[config.mk]
export PLATFORM = asap7
export DESIGN_NAME = mux_stream_sel
export DESIGN_NICKNAME = d
export VERILOG_FILES = /design/src/rtl/mux_stream_pkg.sv /design/src/rtl/rr_pick.sv /design/src/rtl/mux_stream_sel.sv
export SDC_FILE = /design/constraint.sdc
export NUM_CORES = 1
export LEC_CHECK = 0
export BUFFER_PORTS_ARGS = -buffer_cell BUFx2_ASAP7_75t_R
export CORE_AREA = 1 1 21.9 22.1
export CORNER = TC
export DETAILED_ROUTE_END_ITERATION = 16
export DIE_AREA = 0 0 22.9 23.1
export MAX_ROUTING_LAYER = M5
export PLACE_DENSITY = 0.7
export SLEW_MARGIN = 20
export SYNTH_ARGS = -nofsm -noshare
export SYNTH_HDL_FRONTEND = slang
export SYNTH_HIERARCHICAL = 1
export SYNTH_MINIMUM_KEEP_SIZE = 0
export SYNTH_SLANG_ARGS = --single-unit
[constraint.sdc]
# times in ps, capacitances in fF
create_clock -name clk -period 1650 [get_ports clk]
set_input_delay 82.5 -clock clk [delete_from_list [all_inputs] [get_ports clk]]
set_output_delay 82.5 -clock clk [all_outputs]
set_load 1 [all_outputs]
[src/rtl/mux_stream_pkg.sv]
`default_nettype none
// ============================================================================
//  Module      : mux_stream_pkg
//  Description : Shared types and helpers for the stream multiplexer family.
//                - mode_t   : selection mode encoding carried on the mode port
//                - next_idx : circular increment of a channel index in 0..ch-1
//  Revision    : 1.0 - initial release
// ============================================================================
package mux_stream_pkg;

    // Encoding matches the two-bit mode port: 00 direct, 01 scan,
    // 10 round-robin, 11 hold.
    typedef enum logic [1:0] {
        MODE_DIRECT = 2'b00,
        MODE_SCAN   = 2'b01,
        MODE_RR     = 2'b10,
        MODE_HOLD   = 2'b11
    } mode_t;

    // Circular increment. The explicit compare against ch-1 keeps the index
    // inside 0..ch-1 when ch is not a power of two, where a plain binary
    // rollover would visit indices that do not exist.
    function automatic int unsigned next_idx(input int unsigned idx,
                                             input int unsigned ch);
        return (idx == ch - 1) ? 0 : idx + 1;
    endfunction

endpackage
`default_nettype wire

[src/rtl/rr_pick.sv]
`default_nettype none
// ============================================================================
//  Module      : rr_pick
//  Description : Round-robin pick. Returns the first asserted request found
//                searching circularly upward from base (base included).
//  Ports       : req   [CH]    request vector
//                base  [SEL_W] index where the search starts (0..CH-1)
//                grant [SEL_W] index of the first request at or after base
//                any           at least one request asserted
//  Revision    : 1.0 - initial release
// ============================================================================
module rr_pick #(
    parameter  int CH    = 64,
    localparam int SEL_W = $clog2(CH)
) (
    input  logic [CH-1:0]    req,
    input  logic [SEL_W-1:0] base,
    output logic [SEL_W-1:0] grant,
    output logic             any
);

    // One extra index bit covers the doubled vector (0..2*CH-1).
    localparam int IW = SEL_W + 1;
    localparam logic [IW-1:0] c_CH = IW'(CH);

    logic [CH-1:0]   w_mask;
    logic [2*CH-1:0] w_dbl;
    logic [IW-1:0]   w_first;
    logic [IW-1:0]   w_off;

    // Mask off requests below base in the lower copy only. A plain lowest-bit
    // priority encoder over {req, req & mask} then finds the first request at
    // or above base, falling through to the unmasked upper copy to wrap.
    generate
        for (genvar i = 0; i < CH; i++) begin : g_mask
            assign w_mask[i] = (SEL_W'(i) >= base);
        end
    endgenerate

    assign w_dbl = {req, req & w_mask};

    // Descending scan: the last hit written is the lowest set bit.
    always_comb begin
        w_first = '0;
        for (int i = 2 * CH - 1; i >= 0; i--) begin
            if (w_dbl[i]) begin
                w_first = IW'(i);
            end
        end
    end

    // Fold an upper-copy position back onto the real channel index.
    always_comb begin
        w_off = w_first;
        if (w_first >= c_CH) begin
            w_off = w_first - c_CH;
        end
    end

    assign grant = w_off[SEL_W-1:0];
    assign any   = |req;

endmodule
`default_nettype wire

[src/rtl/mux_stream_sel.sv]
`default_nettype none
// ============================================================================
//  Module      : mux_stream_sel
//  Description : Registered CH:1 stream multiplexer with per-channel
//                valid/ready handshake, single output slot with backpressure
//                and direct / scan / round-robin / hold channel selection.
//  Ports       : clk                  rising-edge clock
//                rst                  synchronous active-high reset
//                in_data   [CH*DW]    channel i at bits [i*DW +: DW]
//                in_valid  [CH]       per-channel valid
//                in_ready  [CH]       per-channel ready, one-hot or zero
//                mode      [2]        00 direct, 01 scan, 10 rr, 11 hold
//                sel       [SEL_W]    channel index for direct mode
//                out_data  [DW]       registered selected data
//                out_ch    [SEL_W]    channel that supplied out_data
//                out_valid            output slot full
//                out_ready            consumer ready
//  Revision    : 1.0 - initial release
// ============================================================================
module mux_stream_sel
    import mux_stream_pkg::*;
#(
    parameter  int CH    = 64,
    parameter  int DW    = 8,
    localparam int SEL_W = $clog2(CH)
) (
    input  logic                clk,
    input  logic                rst,
    input  logic [CH*DW-1:0]    in_data,
    input  logic [CH-1:0]       in_valid,
    output logic [CH-1:0]       in_ready,
    input  logic [1:0]          mode,
    input  logic [SEL_W-1:0]    sel,
    output logic [DW-1:0]       out_data,
    output logic [SEL_W-1:0]    out_ch,
    output logic                out_valid,
    input  logic                out_ready
);

    localparam logic [SEL_W-1:0] c_LAST = SEL_W'(CH - 1);

    // ------------------------------------------------------------------
    // State
    // ------------------------------------------------------------------
    logic [DW-1:0]    r_out_data;
    logic [SEL_W-1:0] r_out_ch;
    logic             r_out_valid;
    logic [SEL_W-1:0] r_ptr;

    // ------------------------------------------------------------------
    // Combinational pick
    // ------------------------------------------------------------------
    mode_t            w_mode;
    logic [DW-1:0]    w_ch_data [CH];
    logic [SEL_W-1:0] w_rr_grant;
    logic             w_rr_any;
    logic [SEL_W-1:0] w_chosen;
    logic             w_hit;
    logic             w_load_en;
    logic             w_accept;
    logic [CH-1:0]    w_in_ready;
    logic [SEL_W-1:0] w_ptr_inc;
    logic [SEL_W-1:0] w_grant_inc;

    assign w_mode = mode_t'(mode);

    generate
        for (genvar i = 0; i < CH; i++) begin : g_unpack
            assign w_ch_data[i] = in_data[i*DW +: DW];
        end
    endgenerate

    rr_pick #(
        .CH    (CH)
    ) u_rr_pick (
        .req   (in_valid),
        .base  (r_ptr),
        .grant (w_rr_grant),
        .any   (w_rr_any)
    );

    always_comb begin
        w_chosen = '0;
        w_hit    = 1'b0;
        case (w_mode)
            MODE_DIRECT: begin
                w_chosen = sel;
                // sel can name a channel that does not exist when CH is not
                // a power of two; such a request never hits.
                w_hit    = (sel <= c_LAST) && in_valid[sel];
            end
            MODE_SCAN: begin
                w_chosen = r_ptr;
                w_hit    = in_valid[r_ptr];
            end
            MODE_RR: begin
                w_chosen = w_rr_grant;
                w_hit    = w_rr_any;
            end
            default: begin
                w_chosen = '0;
                w_hit    = 1'b0;
            end
        endcase
    end

    // The slot can take a word when empty or when its word leaves this cycle,
    // which gives back-to-back transfers without a bubble.
    assign w_load_en = !r_out_valid || out_ready;

    // rst gates the handshake so no producer sees a transfer that the reset
    // is about to discard.
    assign w_accept  = w_load_en && w_hit && !rst;

    always_comb begin
        w_in_ready = '0;
        if (w_accept) begin
            w_in_ready[w_chosen] = 1'b1;
        end
    end

    assign in_ready = w_in_ready;

    assign w_ptr_inc   = SEL_W'(next_idx(32'(r_ptr), CH));
    assign w_grant_inc = SEL_W'(next_idx(32'(w_chosen), CH));

    // ------------------------------------------------------------------
    // Output slot and pointer
    // ------------------------------------------------------------------
    always_ff @(posedge clk) begin
        if (rst) begin
            r_out_valid <= 1'b0;
            r_out_data  <= '0;
            r_out_ch    <= '0;
            r_ptr       <= '0;
        end else if (w_load_en) begin
            if (w_accept) begin
                r_out_data  <= w_ch_data[w_chosen];
                r_out_ch    <= w_chosen;
                r_out_valid <= 1'b1;
            end else begin
                // Data and channel keep their last values; only the slot
                // empties.
                r_out_valid <= 1'b0;
            end

            // Scan advances on every opportunity, valid channel or not.
            // Round-robin moves past the granted channel so it gets the
            // lowest priority next time.
            case (w_mode)
                MODE_SCAN: begin
                    r_ptr <= w_ptr_inc;
                end
                MODE_RR: begin
                    if (w_accept) begin
                        r_ptr <= w_grant_inc;
                    end
                end
                default: begin
                    r_ptr <= r_ptr;
                end
            endcase
        end
    end

    assign out_data  = r_out_data;
    assign out_ch    = r_out_ch;
    assign out_valid = r_out_valid;

endmodule
`default_nettype wire

==> impl_metrics.env, run 1 <==
export IMPL_io_pins=666
export IMPL_fin_setup_tns_ps=0
export IMPL_routedWlPerCell_um=3.57
export IMPL_synthToLayoutAreaGrowth_pct=29.4
export IMPL_final_layout_size_suffix_gt1_frac=0.564
export IMPL_period_needed_ps=1247
export IMPL_final_hold_viol_count=0
export IMPL_start_util=0.371
export IMPL_die_x_um=22.9
export IMPL_grt_max_degree=131
export IMPL_setup_viol=0
export IMPL_globalplace_congestion=0.789
export IMPL_hold_depth=3
export IMPL_yosysUniqueCellTypes=49
export IMPL_syn_num_nets=2192
export IMPL_postSynthCellCount=1605
export IMPL_skew_ps=2.48
export IMPL_num_fill_cells=2337
export IMPL_die_y_um=23.1
export IMPL_finalCritPeriodShare=0.756
export IMPL_die_area_sq_um=529
export IMPL_grt_setup_unrepaired="false"
export IMPL_relSlewSlack=0.152
export IMPL_cts_resized=0
export IMPL_drv_slew=0
export IMPL_cts_buffers=3
export IMPL_grt_pass1_wl_mm=11.2
export IMPL_viasPerCell=8.84
export IMPL_synthArstFlopShare=0
export IMPL_wl_m3_mm=3.57
export IMPL_postCtsSetupBuffers=0
export IMPL_ys_flop_type="DFFHQNx1"
export IMPL_path_max_fanout=78
export IMPL_antenna_left=0
export IMPL_drv_cap=0
export IMPL_wl_m2_mm=2.71
export IMPL_ctsHoldBuffers=0
export IMPL_ir_worst_vdd_uv=541
export IMPL_antenna_cells=0
export IMPL_drt_iter0_drc=790
export IMPL_yosysSeqAreaShare=0.0381
export IMPL_p_per_area_mw_per_mm2=1100
export IMPL_start_kind="flip-flop"
export IMPL_crit_path_end_kind="output port"
export IMPL_leakagePower_uw=0.178
export IMPL_cts_root_buffer="BUFx4"
export IMPL_io_buffers=665
export IMPL_hp_start="out_ready"
export IMPL_grt_pass1_vias=17400
export IMPL_multi_input_area_sq_um=137
export IMPL_clock_sinks=21
export IMPL_wl_mm=8.26
export IMPL_core_sq_um=433
export IMPL_worst_pin_slew_ps=271
export IMPL_cts_max_level=1
export IMPL_regArea_sq_um=6.14
export IMPL_r2r_setup_slack_ps=442
export IMPL_arrival_ps=1165
export IMPL_min_path_type="in2reg"
export IMPL_drc=0
export IMPL_placementRows=77
export IMPL_critPathRequiredTime_ps=1568
export IMPL_fmax_ghz=0.802
export IMPL_final_util=0.480
export IMPL_clock_latency_ps=56
export IMPL_clk_pin_slew_ps=29
export IMPL_cts_tree="built"
export IMPL_synth_warnings=33
export IMPL_cts_buffer_depth=2
export IMPL_status="completed"
export IMPL_syn_mean_instance_area_sq_um=0.100
export IMPL_m4WireLength_mm=1.40
export IMPL_dpl_hpwl_mm=6.68
export IMPL_hold_end="out_valid"
export IMPL_grt_usage=0.227
export IMPL_synth_seq_cells=21
export IMPL_layout_nets=2745
export IMPL_r2r_end="out_data[1]"
export IMPL_reg2reg_depth=31
export IMPL_synth_area_sq_um=161
export IMPL_fin_ws_ps=403
export IMPL_timing_rr_start="r_ptr[0]"
export IMPL_dp_slack_ps=334
export IMPL_vias=20400
export IMPL_first_pass_iters=4
export IMPL_grt_overflow_total=0
export IMPL_critical_path_class="reg2out"
synthesized netlist by cell type (13+ instances only):
cell / instances / share of area
AND2x2: 128 / 0.070
AND3x1: 83 / 0.045
AND3x2: 13 / 0.0083
AO21x1: 218 / 0.12
AO221x1: 120 / 0.11
AO222x2: 18 / 0.020
AOI21x1: 32 / 0.023
BUFx2: 116 / 0.053
BUFx3: 17 / 0.0093
DFFHQNx1: 21 / 0.038
INVx1: 144 / 0.039
NAND2x1: 119 / 0.065
NOR2x1: 56 / 0.030
OA211x2: 174 / 0.13
OA21x2: 62 / 0.039
OAI21x1: 22 / 0.016
OR2x2: 79 / 0.043
OR3x1: 51 / 0.028
OR4x1: 18 / 0.011
worst max-delay path by stage:
stage | endpoint | start | slack, ps | cells after the start
CTS | in_ready[61] | r_ptr[0] | 318 | 26
finish | in_ready[61] | r_ptr[0] | 403 | 26
global placement | out_data[1] | in_valid[57] | 342 | 37
detailed placement | out_data[1] | in_valid[57] | 334 | 37
floorplan | in_ready[17] | in_valid[57] | 697 | 34
global route | in_ready[61] | r_ptr[0] | 405 | 26
report_power, final:
group	switching (uW)	total, uW	leakage (uW)	internal, uW
registers	3.24	20.8	0.00477	17.6
logic	95.0	192	0.173	97.1
clock network	6.08	15.4	0.00107	9.33
critical path: stages, from the launching register on:
cell and delay, ps:
DFFHQNx2 151, INVx2 92, NAND2x1 76, AND3x1 36, OAI21x1 14, INVx1 12
AO21x1 16, AO21x1 15, AO22x1 22, AND4x1 34, OAI21x1 11, AO21x1 23
AND4x1 16, OR5x1 46, AND3x1 18, OA21x2 24, OR4x1 36, AO32x1 30
AO21x2 27, INVx1 15, OA21x2 27, AO31x2 26, BUFx3 27, NOR2x1 77
BUFx3 72, AND3x2 57, BUFx2 21
sequential cells by signal, indices dropped and copies added (netlist names):
signal / cells
out_data: 8
out_valid: 1
out_ch: 6
r_ptr: 6
placed cells by master, fill, tap and decap left out, drive strengths merged, types with 8 or more instances in the layout:
cell / instances
DFFHQN: 21
NOR2: 60
OA221: 8
AO221: 121
AOI21: 32
AO32: 11
AND3: 96
NAND2: 119
INV: 150
AO21: 219
OR3: 51
AND4: 8
OR5: 10
AO222: 18
OA21: 62
AND2: 129
OAI21: 22
OR2: 80
BUF: 691
OR4: 18
OA211: 174
OA31: 9
stage by stage:
stage	cells	instance area [sq um]	power, uW	hold WS (ps)
after global placement	2297	204	204	76.8
after global routing	2311	208	234	61.1
after CTS	2301	205	221	59.7
after floorplan	1605	161	160	72.4
final	2311	208	229	61.2
after detailed placement	2297	204	205	78.4
kinds of logic (layout without fill, tap and decap cells):
family,after synthesis,in the layout,share of synthesized area
buffers and inverters,289,841,0.110
and+or+nand+nor,586,586,0.334
AOI/OAI and AO/OA,705,705,0.514
xor gates and xnor gates,4,4,0.00399
DFF,21,21,0.0381
final cells by class:
class,count,share of cell area
Clock buffer,4,0.00357
Inverter,150,0.0320
Multi-Input combinational cell,1295,0.658
Sequential cell,21,0.0295
Tap cell,154,0.0216
Timing Repair Buffer,687,0.255
per-layer routing:
layer,GRT usage,vias to the layer above,share of wire
M4,0.0905,471,0.17
M5,0.0622,0,0.070
M7,-,-,0
M1,-,7138,-
M3,0.330,2427,0.43
M2,0.374,10400,0.33
M6,-,0,0
No activity file was read; power rests on OpenSTA's default activity.
==> inputs of run 2 (changes only) <==
- CORE_AREA: 1 1 21.9 22.1 -> 1 1 22 22.2
- DIE_AREA: 0 0 22.9 23.1 -> 0 0 23 23.2
- PLACE_DENSITY: 0.7 -> 0.71
- clock period: 1650 -> 1110 ps (I/O delays scaled with it)
==> impl_metrics.env, run 2 (synthesis results as in run 1) <==
export IMPL_fin_ws_ps=102
export IMPL_drc=0
export IMPL_clock_sinks=21
export IMPL_cts_max_level=1
export IMPL_drv_slew=0
export IMPL_wl_mm=8.36
export IMPL_p_clk_frac=0.051
export IMPL_vias=20400
export IMPL_core_sq_um=441
export IMPL_placementRows=78
export IMPL_dp_slack_ps=73.3
export IMPL_multi_input_area_sq_um=137
export IMPL_p_sw_frac=0.468
export IMPL_antenna_cells=0
export IMPL_grt_pass1_wl_mm=11.4
export IMPL_globalplace_congestion=0.813
export IMPL_most_common_layout_cells="665 x BUFx2, 218 x AO21x1, 174 x OA211x2, 144 x INVx1, 128 x AND2x2"
export IMPL_clock_latency_ps=55
export IMPL_cts_buffers=3
export IMPL_cts_resized=0
export IMPL_arrival_ps=1061
export IMPL_cts_tree="built"
export IMPL_routedWlPerCell_um=3.60
export IMPL_final_layout_size_suffix_gt1_frac=0.566
export IMPL_layout_nets=2752
export IMPL_critical_path_max_stage_delay_ps=85
export IMPL_fmax_ghz=0.992
export IMPL_wl_m3_mm=3.62
export IMPL_start_kind="primary input"
export IMPL_critPathRequiredTime_ps=1163
export IMPL_cts_root_buffer="BUFx4"
export IMPL_die_x_um=23
export IMPL_min_path_type="in2reg"
export IMPL_finalCritPeriodShare=0.908
export IMPL_synthToLayoutAreaGrowth_pct=28.5
export IMPL_grt_setup_unrepaired="false"
export IMPL_grt_usage=0.230
export IMPL_first_pass_iters=4
export IMPL_die_y_um=23.2
export IMPL_start_util=0.364
export IMPL_critPathTopFamily="compound AO/OA/AOI/OAI gates"
export IMPL_worst_pin_slew_ps=243
export IMPL_clk_pin_slew_ps=27
export IMPL_dpl_hpwl_mm=6.84
export IMPL_p_switching_uw=154
export IMPL_io_pins=666
export IMPL_path_max_fanout=94
export IMPL_num_fill_cells=2414
export IMPL_seq_power_share=0.087
export IMPL_antenna_left=0
export IMPL_cell_internal_pwr_uw=175
export IMPL_crit_path_end_kind="flip-flop"
export IMPL_crit_buf_inv=4
export IMPL_instances_no_fill=2320
export IMPL_status="completed"
export IMPL_io_buffers=665
export IMPL_setup_viol=0
export IMPL_grt_max_degree=103
export IMPL_grt_overflow_total=0
export IMPL_ctsHoldBuffers=0
export IMPL_critical_path_class="in2reg"
export IMPL_die_area_sq_um=534
export IMPL_routed_top_layer="M5"
export IMPL_placedCellCount=2314
export IMPL_cts_buffer_depth=2
export IMPL_final_common_cell="BUFx2"
export IMPL_viasPerCell=8.78
export IMPL_period_needed_ps=1008
export IMPL_m4WireLength_mm=1.33
export IMPL_largest_reg_flops=8
export IMPL_p_per_area_mw_per_mm2=1600
export IMPL_comb_power_share=0.861
export IMPL_final_hold_viol_count=0
export IMPL_fin_setup_tns_ps=0
export IMPL_regArea_sq_um=6.14
export IMPL_drt_iter0_drc=669
export IMPL_skew_ps=2.33
export IMPL_crit_top_cell="OA21x2"
export IMPL_grt_pass1_vias=17800
export IMPL_wl_m2_mm=2.72
export IMPL_leakagePower_uw=0.175
export IMPL_postCtsSetupBuffers=0
export IMPL_ir_worst_vdd_uv=581
export IMPL_slowest_stage="OA211x2"
export IMPL_relSlewSlack=0.241
export IMPL_drv_cap=0
-- run 2: changes by cell type in the layout (fill, tap and decap cells not counted) --
| cell | change |
|---|---|
| BUFx3 | +11 |
| BUFx16f | -7 |
| BUFx6f | +4 |
| BUFx24 | -3 |
| BUFx10 | +1 |
| BUFx12f | +1 |
-- run 2: power groups by stage --
stage               Combinational, uW  Clock, uW  Sequential (uW)
floorplan                         208          0             28.9
global placement                  276          0             29.7
detailed placement                278          0             29.7
CTS                               279       17.0             28.8
global route                      292       17.7             29.0
finish                            284       16.9             28.8
-- run 2: layer usage --
metal,vias up,GRT usage
M2,10400,0.380
M1,7152,-
M7,-,-
M5,0,0.0737
M4,482,0.0746
M6,0,-
M3,2350,0.338
-- run 2: final cells by class --
class,count,share of cell area
tap,156,0.0220
clock buffer,4,0.00247
multi-input combinational,1295,0.663
timing repair buffer,694,0.251
sequential,21,0.0297
inverter,150,0.0323
-- run 2: path summary, 6_finish.rpt --
kind	startpoint	end	slack, ps	cells after the start
min	out_ready	out_valid	38	3
min reg2reg	out_data[2]	out_data[2]	79	2
max reg2reg	r_ptr[3]	out_data[3]	131	29
max	in_valid[57]	out_data[4]	102	35
-- run 2: tightest hold or removal path, cell delays in order --
cell and delay (ps):
BUFx2 15, NOR2x1 13, OA21x2 25
-- run 2: per-stage QoR --
step / util / cell area (sq um) / hold slack [ps] / total power [uW]
floorplan: - / 161 / 66.9 / 237
global placement: 0.466 / 206 / 78.3 / 306
detailed placement: 0.466 / 206 / 77.8 / 307
CTS: 0.467 / 206 / 36.6 / 324
global route: 0.468 / 207 / 38.1 / 339
finish: 0.468 / 207 / 38.1 / 330
==> inputs of run 3 (changes only) <==
- CTS_BUF_LIST: not set -> BUFx4_ASAP7_75t_R BUFx8_ASAP7_75t_R BUFx16f_ASAP7_75t_R
- CTS_CLUSTER_DIAMETER: not set -> 10
==> impl_metrics.env, run 3 (synthesis results as in run 1) <==
export IMPL_grt_max_degree=103
export IMPL_reg2reg_depth=29
export IMPL_routedWlPerCell_um=3.61
export IMPL_num_fill_cells=2412
export IMPL_drv_slew=0
export IMPL_die_area_sq_um=534
export IMPL_p_sw_frac=0.473
export IMPL_globalplace_congestion=0.813
export IMPL_m4WireLength_mm=1.30
export IMPL_hp_start="out_ready"
export IMPL_cts_resized=0
export IMPL_largest_reg_flops=8
export IMPL_cp_depth=35
export IMPL_final_util=0.468
export IMPL_critPathTopFamily="compound AO/OA/AOI/OAI gates"
export IMPL_cts_buffer_depth=2
export IMPL_first_pass_iters=4
export IMPL_synthToLayoutAreaGrowth_pct=28.4
export IMPL_hold_end="out_valid"
export IMPL_crit_top_cell="OA21x2"
export IMPL_cell_internal_pwr_uw=172
export IMPL_core_sq_um=441
export IMPL_grt_pass1_wl_mm=11.4
export IMPL_r2r_end="out_data[3]"
export IMPL_final_common_cell="BUFx2"
export IMPL_clock_sinks=21
export IMPL_cts_tree="built"
export IMPL_grt_overflow_total=0
export IMPL_timing_rr_start="r_ptr[3]"
export IMPL_critical_path_class="in2reg"
export IMPL_placed_cell_area_sq_um=206
export IMPL_instances_no_fill=2320
export IMPL_io_pins=666
export IMPL_path_max_fanout=94
export IMPL_drt_iter0_drc=635
export IMPL_comb_power_share=0.871
export IMPL_clock_latency_ps=55
export IMPL_grt_pass1_vias=17800
export IMPL_drv_cap=0
export IMPL_setup_viol=0
export IMPL_ir_worst_vdd_uv=686
export IMPL_leakagePower_uw=0.175
export IMPL_routed_top_layer="M5"
export IMPL_grt_usage=0.230
export IMPL_ctsHoldBuffers=0
export IMPL_io_buffers=665
export IMPL_clk_pin_slew_ps=27
export IMPL_arrival_ps=1070
export IMPL_status="completed"
export IMPL_layout_nets=2752
export IMPL_hold_ws_ps=37.9
export IMPL_placementRows=78
export IMPL_worst_pin_slew_ps=239
export IMPL_fmax_ghz=0.983
export IMPL_vias=20300
export IMPL_crit_buf_inv=4
export IMPL_design_area_sq_um=206
export IMPL_p_per_area_mw_per_mm2=1580
export IMPL_p_switching_uw=154
export IMPL_wl_m2_mm=2.75
export IMPL_p_clk_frac=0.041
export IMPL_finalCritPeriodShare=0.916
export IMPL_cts_max_level=1
export IMPL_crit_path_end_kind="flip-flop"
export IMPL_cts_buffers=3
export IMPL_die_y_um=23.2
export IMPL_min_path_type="in2reg"
export IMPL_grt_setup_unrepaired="false"
export IMPL_placedCellCount=2314
export IMPL_cts_root_buffer="BUFx4"
export IMPL_critPathRequiredTime_ps=1163
export IMPL_fin_setup_tns_ps=0
export IMPL_slowest_stage="OA211x2"
export IMPL_period_needed_ps=1017
export IMPL_die_x_um=23
export IMPL_wl_mm=8.38
export IMPL_drc=0
export IMPL_most_common_layout_cells="665 x BUFx2, 218 x AO21x1, 174 x OA211x2, 144 x INVx1, 128 x AND2x2"
export IMPL_wl_m3_mm=3.64
export IMPL_postCtsSetupBuffers=0
export IMPL_hold_depth=3
export IMPL_seq_power_share=0.088
export IMPL_dpl_hpwl_mm=6.84
export IMPL_final_hold_viol_count=0
export IMPL_antenna_cells=0
export IMPL_antenna_left=0
export IMPL_viasPerCell=8.75
export IMPL_critical_path_max_stage_delay_ps=88
export IMPL_r2r_setup_slack_ps=127
export IMPL_start_util=0.364
export IMPL_skew_ps=2.51
export IMPL_relSlewSlack=0.253
export IMPL_start_kind="primary input"
export IMPL_final_layout_size_suffix_gt1_frac=0.566
[run 3: cell count changes in the layout (fill, tap and decap cells not counted), sizes merged]
| cell | previous run | this run |
|---|---|---|
| BUF | 698 | 697 |
| INV | 150 | 151 |
[run 3: routing by layer]
layer | vias to the layer above | track usage
M1 | 7152 | -
M2 | 10300 | 0.380
M3 | 2358 | 0.338
M4 | 482 | 0.0746
M5 | 0 | 0.0740
M6 | 0 | -
M7 | - | -
[run 3: worst max-delay path by stage]
stage	startpoint	slack, ps	endpoint
after floorplan	in_valid[57]	196	out_data[0]
after global placement	in_valid[57]	74	out_data[4]
after detailed placement	in_valid[57]	73	out_data[4]
after CTS	in_valid[57]	110	in_ready[63]
after global routing	in_valid[57]	80	out_data[4]
final	in_valid[57]	93	out_data[4]
[run 3: worst register-to-register path, delay by kind of cell (launching register included)]
family,cells,stage delay [ps]
compound gates,14,429
simple gates,11,347
buf+inv,4,106
flops,1,100
[run 3: layout make-up]
type / count / area (sq um) / share of cell area
Multi-Input combinational cell: 1295 / 137 / 0.663
Timing Repair Buffer: 694 / 51.8 / 0.251
Inverter: 150 / 6.66 / 0.0323
Sequential cell: 21 / 6.14 / 0.0297
Tap cell: 156 / 4.55 / 0.0220
Clock buffer: 3 / 0.306 / 0.00148
Clock inverter: 1 / 0.0583 / 0.000282
[run 3: per-stage QoR]
stage / worst slack [ps] / power, uW
4_1_cts: 110 / 321
2_1_floorplan: 196 / 237
6_report: 92.8 / 326
3_5_place_dp: 73.3 / 307
3_3_place_gp: 73.7 / 306
5_1_grt: 80.1 / 336
[run 3: power by group through the flow]
stage          Combinational [uW]  Clock [uW]  Sequential (uW)
2_1_floorplan                 208           0             28.9
3_3_place_gp                  276           0             29.7
3_5_place_dp                  278           0             29.7
4_1_cts                       279        13.5             28.8
5_1_grt                       292        14.2             29.0
6_report                      284        13.4             28.8
